## src/rtl/psum_stage.sv

```systemverilog
// Partial-sum stage: accumulates per-row SS beats into groups and presents each finished group on PS.
// Optional build macro PSUM_SAT_EN: row additions saturate to the signed range and flag o_err.
module psum_stage #(
  parameter int PEROW   = 4,
  parameter int PSUMDWD = 16,
  parameter int CNTWD   = 8
) (
  input  logic                            i_clk,
  input  logic                            i_rst_n,
  input  logic                            SS_rdy,
  output logic                            SS_ack,
  input  logic [PEROW-1:0][PSUMDWD-1:0]   i_sum_SS,
  input  logic [1:0]                      i_ppctl_SS,
  output logic                            PS_rdy,
  input  logic                            PS_ack,
  output logic [PEROW-1:0][PSUMDWD-1:0]   o_psum_PS,
  output logic [CNTWD-1:0]                o_cnt_PS,
  output logic                            o_err,
  input  logic                            i_err_clr
);

  typedef enum logic [1:0] {IDLE = 2'd0, ACC = 2'd1, OUT = 2'd2} state_t;

  // Returns {overflow, sum}; overflow is only reported when saturation is built in.
  function automatic logic [PSUMDWD:0] add_row(input logic [PSUMDWD-1:0] a,
                                               input logic [PSUMDWD-1:0] b);
    logic [PSUMDWD-1:0] s;
    logic               ovf;
    s   = a + b;
    ovf = (a[PSUMDWD-1] == b[PSUMDWD-1]) && (s[PSUMDWD-1] != a[PSUMDWD-1]);
`ifdef PSUM_SAT_EN
    if (ovf) begin
      s = a[PSUMDWD-1] ? {1'b1, {(PSUMDWD-1){1'b0}}} : {1'b0, {(PSUMDWD-1){1'b1}}};
    end else begin
      s = s;
    end
`else
    ovf = 1'b0;
`endif
    return {ovf, s};
  endfunction

  state_t                          state_r, state_nxt_s;
  logic [PEROW-1:0][PSUMDWD-1:0]   acc_r, acc_nxt_s, psum_r;
  logic [PSUMDWD:0]                row_res_s [PEROW];
  logic [CNTWD-1:0]                cnt_r, cnt_nxt_s, ocnt_r;
  logic                            ps_rdy_r, err_r;
  logic                            ss_ack_s, ss_hs_s, ps_hs_s, first_s, last_s, start_s;
  logic                            sat_any_s, cnt_max_s, err_set_s;

  // Handshakes, group start detection and next accumulator/counter values.
  always_comb begin
    ss_ack_s  = (state_r != OUT) || PS_ack;
    ss_hs_s   = SS_rdy && ss_ack_s;
    ps_hs_s   = ps_rdy_r && PS_ack;
    first_s   = i_ppctl_SS[1];
    last_s    = i_ppctl_SS[0];
    // Only an open group accumulates; a first bit inside it restarts the group.
    start_s   = (state_r != ACC) || first_s;
    cnt_max_s = (cnt_r == {CNTWD{1'b1}});
    sat_any_s = 1'b0;
    for (int i = 0; i < PEROW; i++) begin
      row_res_s[i] = add_row(acc_r[i], i_sum_SS[i]);
      sat_any_s    = sat_any_s | row_res_s[i][PSUMDWD];
    end
    if (start_s) begin
      acc_nxt_s = i_sum_SS;
      cnt_nxt_s = {{(CNTWD-1){1'b0}}, 1'b1};
    end else begin
      for (int i = 0; i < PEROW; i++) begin
        acc_nxt_s[i] = row_res_s[i][PSUMDWD-1:0];
      end
      cnt_nxt_s = cnt_max_s ? cnt_r : cnt_r + {{(CNTWD-1){1'b0}}, 1'b1};
    end
    err_set_s = ss_hs_s && ((state_r == ACC && first_s) ||
                            (!start_s && (cnt_max_s || sat_any_s)));
  end

  // Next-state decode.
  always_comb begin
    state_nxt_s = state_r;
    if (ss_hs_s) begin
      state_nxt_s = last_s ? OUT : ACC;
    end else if (ps_hs_s) begin
      state_nxt_s = IDLE;
    end else begin
      state_nxt_s = state_r;
    end
  end

  // State register.
  always_ff @(posedge i_clk or negedge i_rst_n) begin
    if (!i_rst_n) begin
      state_r <= IDLE;
    end else begin
      state_r <= state_nxt_s;
    end
  end

  // Accumulator and beat counter.
  always_ff @(posedge i_clk or negedge i_rst_n) begin
    if (!i_rst_n) begin
      acc_r <= '0;
      cnt_r <= '0;
    end else if (ss_hs_s) begin
      acc_r <= acc_nxt_s;
      cnt_r <= cnt_nxt_s;
    end else begin
      acc_r <= acc_r;
      cnt_r <= cnt_r;
    end
  end

  // Output group registers; a closing beat reloads them even while draining.
  always_ff @(posedge i_clk or negedge i_rst_n) begin
    if (!i_rst_n) begin
      psum_r   <= '0;
      ocnt_r   <= '0;
      ps_rdy_r <= 1'b0;
    end else if (ss_hs_s && last_s) begin
      psum_r   <= acc_nxt_s;
      ocnt_r   <= cnt_nxt_s;
      ps_rdy_r <= 1'b1;
    end else if (ps_hs_s) begin
      ps_rdy_r <= 1'b0;
    end else begin
      ps_rdy_r <= ps_rdy_r;
    end
  end

  // Sticky error flag; a new error beats a clear in the same cycle.
  always_ff @(posedge i_clk or negedge i_rst_n) begin
    if (!i_rst_n) begin
      err_r <= 1'b0;
    end else if (err_set_s) begin
      err_r <= 1'b1;
    end else if (i_err_clr) begin
      err_r <= 1'b0;
    end else begin
      err_r <= err_r;
    end
  end

  assign SS_ack    = ss_ack_s;
  assign PS_rdy    = ps_rdy_r;
  assign o_psum_PS = psum_r;
  assign o_cnt_PS  = ocnt_r;
  assign o_err     = err_r;

endmodule

```

## config.mk

```make
export PLATFORM = asap7
export DESIGN_NAME = psum_stage
export DESIGN_NICKNAME = d
export VERILOG_FILES = /design/src/rtl/psum_stage.sv
export SDC_FILE = /design/constraint.sdc
export NUM_CORES = 1
export LEC_CHECK = 0
export BUFFER_PORTS_ARGS = -buffer_cell BUFx2_ASAP7_75t_R
export CAP_MARGIN = 20
export CORE_MARGIN = 1
export CORE_UTILIZATION = 61
export CORNER = BC
export DETAILED_ROUTE_END_ITERATION = 10
export GPL_ROUTABILITY_DRIVEN = 0
export PLACE_DENSITY = 0.85
export SETUP_SLACK_MARGIN = 40.0
export SLEW_MARGIN = 5
export SYNTH_ARGS = -nofsm -noshare
export SYNTH_HDL_FRONTEND = slang
export SYNTH_SLANG_ARGS = --single-unit
export TNS_END_PERCENT = 100
```

## constraint.sdc

```tcl
# times in ps, capacitances in fF
create_clock -name i_clk -period 395 [get_ports i_clk]
set_clock_uncertainty 20 [all_clocks]
set_input_delay 79 -clock i_clk [delete_from_list [all_inputs] [get_ports i_clk]]
set_output_delay 79 -clock i_clk [all_outputs]
set_load 0.5 [all_outputs]
```

# ---- Word level (Yosys, flattened, before mapping)
# Index checks and enable logic that the tools add are counted.
dict set report word_totals {
  reg_bits 148
  latch_bits 0
  mem_bits_rw 0
  romBits 0
  in_bits 71
  out_inout_bits 75
  word_cells 45
  n_memories 0
}
dict set report classes {
  n_addsub 5
  n_mul 0
  n_div 0
  n_lt_le_gt_ge 0
  n_eq_ne 4
  shift 0
  mux 10
  bitwise 0
  reduce_logical 13
}
# op count
set ops {}
lappend ops {{$add 16x16->16} 4}
lappend ops {{$mux 64} 1}
lappend ops {{$mux 8} 2}
lappend ops {{$add 8x1->8 const B} 1}
lappend ops {{$eq 8x8->1 const B} 1}
lappend ops {{$logic_and 1x1->1} 6}
lappend ops {{$mux 2} 3}
lappend ops {{$reduce_bool 2->1} 3}
lappend ops {{$mux 1} 4}
lappend ops {{$logic_or 1x1->1} 3}
lappend ops {{$eq 2x1->1 const B} 1}
lappend ops {{$ne 2x1->1 const B} 1}
lappend ops {{$ne 2x2->1 const B} 1}
lappend ops {{$logic_not 1->1} 1}

# ---- Depth between registers and ports, before layout
# Gate-level depths: netlist (run 1).
dict set report depth {
  ltp_word 7
  depth_mapped 11
  ltp_nobuf 11
}

# ---- Least setup slack after synthesis (run 1)
# Ideal clock, no wire load.
dict set report synth_timing {
  path_type {input -> register}
  startpoint {input port i_sum_SS[16] (netlist name)}
  endpoint {register psum_r, in the netlist o_psum_PS[30]}
  setup_ps 14.7
  arrival_ps 296.7
  slack_ps 63.6
  path_stages 10
  path_buffers 0
  cell_sequence {AND2x2 > FAx1 > MAJx2 > MAJx2 > OAI21x1 > AO211x2 > XNOR2x2 > AND2x2 > XNOR2x2 > OA21x2}
}
dict set report synth_between {
  elab_chain_cells 2
}
# item line
set synth_rtl {}
lappend synth_rtl {{start, declared} 12} ;# input logic [PEROW-1:0][PSUMDWD-1:0] i_sum_SS,
lappend synth_rtl {{$add 16x16->16} 29} ;# s = a + b;
lappend synth_rtl {{$mux 64} 66} ;# if (start_s) begin
lappend synth_rtl {{end signal, assigned} 121} ;# psum_r <= acc_nxt_s;
lappend synth_rtl {{end, declared} 44} ;# logic [PEROW-1:0][PSUMDWD-1:0] acc_r, acc_nxt_s, psum_r;
# No other way between the ends.
# A chain may end at the register's enable or synchronous reset.

# ---- Worst setup path after layout (run 1)
dict set report layout_timing {
  startpoint {register acc_r[16] (netlist name)}
  endpoint {register psum_r, in the netlist o_psum_PS[30]}
}
dict set report layout_between {
  elab_chain_cells 2
}
# item line
set layout_rtl {}
lappend layout_rtl {{start, declared} 44}
lappend layout_rtl {{start signal, assigned} 106} ;# acc_r <= acc_nxt_s;
lappend layout_rtl {{start signal, assigned} 109} ;# acc_r <= acc_r;
lappend layout_rtl {{$add 16x16->16} 29}
lappend layout_rtl {{$mux 64} 66}
# No other way between the ends.

==> results of run 1 <==
==> cells in the mapped netlist, types with 45 or more instances <==
| cell type | n |
|---|---|
| AND3x1 | 65 |
| OR2x2 | 59 |
| BUFx2 | 70 |
| OA211x2 | 45 |
| XNOR2x2 | 118 |
| OA21x2 | 120 |
| INVx1 | 219 |
| DFFASRHQNx1 | 148 |
| AO21x1 | 98 |
| AND2x2 | 99 |
| NAND2x1 | 59 |
| OR3x1 | 56 |
==> area by class of cell <==
class / instances / area share
Timing Repair Buffer: 172 / 0.06463
Multi-Input combinational cell: 998 / 0.5400
Inverter: 222 / 0.04781
Tie cell: 148 / 0.03150
Clock inverter: 6 / 0.002341
Tap cell: 126 / 0.01788
Clock buffer: 25 / 0.02284
Sequential cell: 148 / 0.2730
==> where the power goes <==
group          switching, W  leakage, nW  internal [W]
Clock              0.000228         4.75      0.000336
Combinational      0.000624         97.7      0.000762
Sequential         0.000116         17.7      0.000664
Total              0.000968          120       0.00176
==> repair_timing <==
item                       4_1_cts  5_1_grt
hold buffers                     0        1
setup endpoints to repair        0        0
hold endpoints to repair         0        8
==> sequential cells by signal (all words and copies together) (netlist names) <==
| register | cells |
|---|---|
| PS_rdy | 1 |
| acc_r | 64 |
| cnt_r | 8 |
| o_cnt_PS | 8 |
| o_err | 1 |
| o_psum_PS | 64 |
| state_r | 2 |
==> path summary, 6_finish.rpt <==
kind	start	endpoint	slack [ps]	depth (start not counted)
worst max-delay path	acc_r[16]	o_psum_PS[30]	60	11
worst min-delay path	PS_ack	PS_rdy	5	2
worst max register to register	acc_r[16]	o_psum_PS[30]	60	11
worst min register to register	o_cnt_PS[1]	o_cnt_PS[1]	19	1
max in group asynchronous	i_rst_n	acc_r[11]	248	3
min in group asynchronous	i_rst_n	acc_r[39]	13	2
==> layout by cell type (no fill, tap or decap), drive strengths merged, types with 38 or more instances in the layout <==
cell type  synthesis  routed
AND2             100     100
AND3              65      65
AO21              99      99
BUF               76     197
DFFASRHQN        148     148
INV              222     228
NAND2             59      59
NOR2              38      38
OA21             120     120
OA211             45      45
OR2               59      59
OR3               57      57
TIEHI              1     148
XNOR2            122     122
==> kinds of logic after synthesis <==
group	after synthesis	share of synthesized area
flip-flops	148	0.3074
AO/OA/AOI/OAI	393	0.2428
other	1	0.0002397
XOR/XNOR	135	0.1190
adder cells (fa/ha/maj)	33	0.02532
buffers and inverters	298	0.08516
AND/OR/NAND/NOR	437	0.2201
==> routing by layer <==
| layer | vias up | global-route usage |
|---|---|---|
| M1 | 5224 | - |
| M2 | 7647 | 0.2825 |
| M3 | 936 | 0.2639 |
| M4 | 113 | 0.03277 |
| M5 | 0 | 0.03148 |
| M6 | 0 | 0 |
| M7 | - | 0 |
==> per-stage QoR <==
| step | power [W] | worst slack, ps | hold WS (ps) |
|---|---|---|---|
| CTS | 0.002733 | 62.95 | 1.448 |
| global placement | 0.002146 | 38.28 | 18.09 |
| finish | 0.002731 | 60.43 | 4.870 |
| detailed placement | 0.002166 | 35.20 | 19.04 |
| global route | 0.002819 | 53.56 | 0.3364 |
| floorplan | 0.001973 | 63.62 | 16.87 |
==> flow_summary_export.csv, run 1 <==
group,metric,value,unit
status,run_status,"finished clean",
cts,post_cts_resized,0,
critical_path,startpoint_type,"flop",
cells_and_area,layout.nets,1782,
synthesis,synth-async-reset-ratio,1.000,
sta,finalHoldViolations,0,
sta,worst_pin_slew,132.7,ps
critical_path,cp_slowest_stage_delay,51,ps
placement,place_area,200.3,sq um
placement,place_inst,1813,
synthesis,yosys.area.top_type,"DFFASRHQNx1",
sta,rsz0062_at_grt,"false",
cells_and_area,finalCoreUtilization,0.7014,
synthesis,synth_seq_area_share,0.3074,
cells_and_area,final_cells,1845,
synthesis,yosysWarnings,1,
detailed_routing,wl_per_cell,2.036,um
sta,timing.final.crit_share,0.8470,
power,power_density,13290,nW/um^2
cells_and_area,area_growth,12.61,%
detailed_routing,drc,0,
job,maxCapViolCount,0,
cts,cts-root-buf,"BUFx4",
detailed_routing,viasPerCell,7.545,
cells_and_area,drive_gt1_frac,0.4165,
placement,hpwl,2.750,mm
die,fp.coreArea,293.0,sq um
detailed_routing,drt_iter0_drc,296,
sta,fmax,2.989,GHz
placement,numPortBuffers,145,
synthesis,synth_cell_types,47,
hold_path,min_path_type,"in2reg",
die,dieArea,372.4,sq um
critical_path,cp_slowest_cell,"DFFASRHQNx1",
detailed_routing,firstDrtPassIters,4,
global_route,grt_max_degree,59,
cells_and_area,final_cell_area,205.5,sq um
global_route,grt-ovfl-total,0,
global_route,grt_pass1_wl,6.096,mm
detailed_routing,wl_m3,1.898,mm
critical_path,crit_type,"reg2reg",
sta,report.final.slew_viol_count,0,
cells_and_area,multiInputGateArea,111.0,sq um
synthesis,synth_top_area_frac,0.3074,
global_route,first_global_vias,12850,
cells_and_area,diodes,0,
critical_path,cp.arrival,362,ps
cts,cts_tree,"built",
cells_and_area,fillCellCount,1562,
detailed_routing,postRouteAntennaNets,0,
detailed_routing,top_layer_used,"M5",
critical_path,crit_fanout,5,
power,ir_drop,0.005318,V
global_route,grtUsageTotal,0.1251,
detailed_routing,via_count,13920,
critical_path,crit_family,"adder cells",
cts,htree_num_levels,4,
cells_and_area,seqCellArea,56.10,sq um
die,die_h,19.30,um
synthesis,avgSynthCellArea,0.1263,sq um
cts,insertion_delay,64,ps
synthesis,synth_area,182.5,sq um
cts,cts_sinks,148,
critical_path,critical_path_required,423,ps
critical_path,crit_path_end_kind,"flop",
detailed_routing,postRouteWirelength,3.757,mm
die,rows,63,
sta,setup_viol,0,
cts,cts.reportedPaths.clkPinSlew,13,ps
die,fp.dieW,19.30,um
critical_path,path_cells,"INVx1, AND2x2, FAx1, MAJx2, MAJx2, OAI21x1, AO211x2, XNOR2x2, AND2x2, XNOR2x2, OA21x2",
detailed_routing,wl_m4,434,um
synthesis,syn_inst,1445,
synthesis,synthFlopType,"DFFASRHQNx1",
die,io_pins,146,
sta,period_minus_slack,334.6,ps
critical_path,path_buf_inv,1,
detailed_routing,wl_m2,1.303,mm
die,initial_core_util,0.6229,
cts,cts_setup_buffers,0,
cts,cts_made_buffers,17,
synthesis,ys_ff_latch,148,
sta,slew_headroom,0.5853,
sta,setup_tns,0,ps
cts,cts_buffer_depth,2,
power,leakage,120.1,nW
synthesis,ys_top_cells_by_area,"DFFASRHQNx1 (31%), XNOR2x2 (10%), OA21x2 (6.7%), INVx1 (5.2%), AND2x2 (4.7%)",
Note: power is estimated with default switching activity, not from simulation.
==> run 2: changes to the inputs <==
Settings changed: ABC_AREA set to 1, CORE_UTILIZATION 61 to 55, PLACE_DENSITY 0.85 to 0.8.
Clock period 395 ps to 275 ps, I/O delays scaled along.
==> flow_summary_export.csv, run 2 <==
group,metric,value,unit
status,run_status,"finished clean",
die,fp.coreArea,352.1,sq um
detailed_routing,wl_per_cell,1.946,um
synthesis,synth_top_area_frac,0.2834,
global_route,grtUsageTotal,0.1170,
synthesis,ys_top_cells_by_count,"NOR2x1 (312), NAND2x1 (207), INVx1 (199)",
cells_and_area,final_cells,2149,
critical_path,crit_fanout,3,
cts,insertion_delay,65,ps
power,power_frac_seq,0.255,
critical_path,ff2ff_path_depth,14,
sta,report.final.slew_viol_count,0,
sta,worst_pin_slew,116.1,ps
sta,timing.final.crit_share,0.8914,
sta,fmax,4.079,GHz
synthesis,yosys.area.top_type,"DFFASRHQNx1",
synthesis,synth_seq_area_share,0.2834,
detailed_routing,firstDrtPassIters,4,
die,io_pins,146,
job,maxCapViolCount,0,
global_route,grt-ovfl-total,0,
critical_path,crit_type,"reg2reg",
detailed_routing,drc,0,
synthesis,ys_ff_latch,148,
cells_and_area,area_growth,18.14,%
power,comb_power_share,0.537,
cts,cts.reportedPaths.clkPinSlew,12,ps
detailed_routing,wl_m2,1.393,mm
cells_and_area,finalCoreUtilization,0.6643,
synthesis,synth-async-reset-ratio,1.000,
detailed_routing,postRouteWirelength,4.181,mm
hold_path,worst_hold_path.endpoint,"acc_r[31]",
global_route,grt_pass1_wl,6.627,mm
cts,cts-root-buf,"BUFx4",
sta,holdWs,3.875,ps
die,initial_core_util,0.5623,
hold_path,whs_path_depth,4,
synthesis,ys_top_cells_by_area,"DFFASRHQNx1 (28%), NOR2x1 (14%), AOI21x1 (11%), NAND2x1 (9.1%), OAI21x1 (6.8%)",
detailed_routing,postRouteAntennaNets,0,
power,p_int,0.002262,W
critical_path,reg2reg_slack,30,ps
cts,cts_made_buffers,17,
die,fp.dieW,20.97,um
power,ir_drop,0.005299,V
detailed_routing,wl_m4,363,um
power,p_clk_frac,0.208,
hold_path,min_path_type,"in2reg",
synthesis,synth_area,198.0,sq um
cts,cts_buffer_depth,2,
die,rows,69,
synthesis,synthFlopType,"DFFASRHQNx1",
power,power_density,16740,nW/um^2
power,switchingPower,0.001654,W
cells_and_area,final_cell_mix,"NOR2x1 (307), NAND2x1 (198), AOI21x1 (190), INVx1 (189), BUFx2 (162)",
detailed_routing,viasPerCell,6.685,
cts,htree_num_levels,4,
cells_and_area,drive_gt1_frac,0.2839,
placement,hpwl,3.206,mm
cts,cts_sinks,148,
global_route,first_global_vias,13760,
synthesis,yosysWarnings,1,
sta,rsz0062_at_grt,"true",
power,total_power,0.003916,W
sta,setup_tns,0,ps
sta,finalHoldViolations,0,
sta,period_minus_slack,245.1,ps
synthesis,avgSynthCellArea,0.1232,sq um
critical_path,startpoint_type,"flop",
die,dieArea,439.8,sq um
power,leakage,130.2,nW
synthesis,synth_cell_types,31,
global_route,grt_max_degree,50,
detailed_routing,via_count,14370,
critical_path,critical_path_required,311,ps
placement,place_inst,2017,
critical_path,regToRegStartpoint,"acc_r[32]",
sta,setup_viol,0,
detailed_routing,drt_iter0_drc,236,
cells_and_area,diodes,0,
cells_and_area,final_common_cell,"NOR2x1",
hold_path,holdCritStartpoint,"i_sum_SS[31]",
sta,slew_headroom,0.6371,
cts,cts_tree,"built",
detailed_routing,wl_m3,2.303,mm
die,die_h,20.97,um
cells_and_area,fillCellCount,1866,
cells_and_area,layout.nets,2073,
critical_path,crit_path_end_kind,"flop",
critical_path,cp.arrival,282,ps
synthesis,yosysMostFrequentCell,"NOR2x1",
power,p_sw_frac,0.4223,
critical_path,r2r-end,"acc_r[46]",
placement,numPortBuffers,145,
synthesis,syn_inst,1607,
==> run 2: changes by cell type after synthesis, moves of 45 or more <==
cell and delta:
OR3x1 -56, AND3x1 -57, OA211x2 -45, XNOR2x2 -71
NAND2x1 +148, AND2x2 -49, OA21x2 -110, NOR2x1 +275
XOR2x2 +61, OR2x2 -57, OAI21x1 +92, AOI21x1 +168
==> run 2: worst max-delay path by stage <==
stage / from / to / slack, ps / cells past startpoint
global placement: i_sum_SS[32] / acc_r[40] / 6 / 11
detailed placement: i_sum_SS[16] / acc_r[28] / 4 / 12
finish: acc_r[32] / acc_r[46] / 30 / 14
CTS: acc_r[48] / acc_r[58] / 25 / 12
global route: acc_r[32] / acc_r[46] / 20 / 14
floorplan: i_sum_SS[48] / acc_r[58] / 34 / 11
==> run 2: worst max-delay path, cell delays in order, from the launching register on <==
cell,delay [ps]
DFFASRHQNx1,42
INVx2,10
NAND2x2,10
INVx2,7
FAx1,20
INVx1,16
NAND2x1,15
BUFx3,17
NOR2x2,7
OAI21x1,17
NOR2x1,14
OAI21x1,11
NAND2x1,8
AOI21x1,13
AOI21x1,9
==> run 2: logic make-up after synthesis <==
family | share of synthesized area
other | 0.0002209
flip-flops | 0.2834
AND/OR/NAND/NOR | 0.2898
AO/OA/AOI/OAI | 0.2393
XOR/XNOR | 0.1105
buffers and inverters | 0.07269
adder cells (fa/ha/maj) | 0.004124
==> run 2: power by group through the flow <==
stage	sequential [W]	clock (W)	combinational (W)
floorplan	0.00102	0	0.00163
global placement	0.00103	0	0.00190
finish	0.000997	0.000816	0.00210
detailed placement	0.00104	0	0.00192
global route	0.00101	0.000850	0.00219
CTS	0.00100	0.000821	0.00202
==> run 2: metrics by stage <==
stage / setup WS [ps] / cell area [sq um]
floorplan: 33.70 / 204.8
global placement: 5.759 / 218.7
detailed placement: 4.395 / 218.7
CTS: 24.89 / 229.5
global route: 20.12 / 233.9
finish: 29.85 / 233.9
==> run 2: cell type report <==
class / instances / area, sq um / area share
repair buffers: 275 / 23.46 / 0.1003
flip-flops and latches: 148 / 56.10 / 0.2399
clock inverters: 9 / 0.7873 / 0.003366
clock buffers: 23 / 4.432 / 0.01895
inverters: 219 / 10.05 / 0.04295
well taps: 138 / 4.024 / 0.01720
tie cells: 148 / 6.474 / 0.02768
multi-input cells: 1189 / 128.6 / 0.5497
==> run 2: what timing repair did <==
action	CTS	global route
setup buffers	50	32
setup endpoints to repair	68	94
pin swaps	36	66
hold buffers	14	4
gates resized for setup	3	27
hold endpoints to repair	39	8
==> run 2: routing by layer <==
metal	vias to the layer above	track usage	part of all wire
M7	-	0	0
M6	0	0	0
M5	0	0.02607	0.029
M4	119	0.02869	0.087
M3	675	0.2670	0.55
M2	7924	0.2425	0.33
M1	5649	-	-
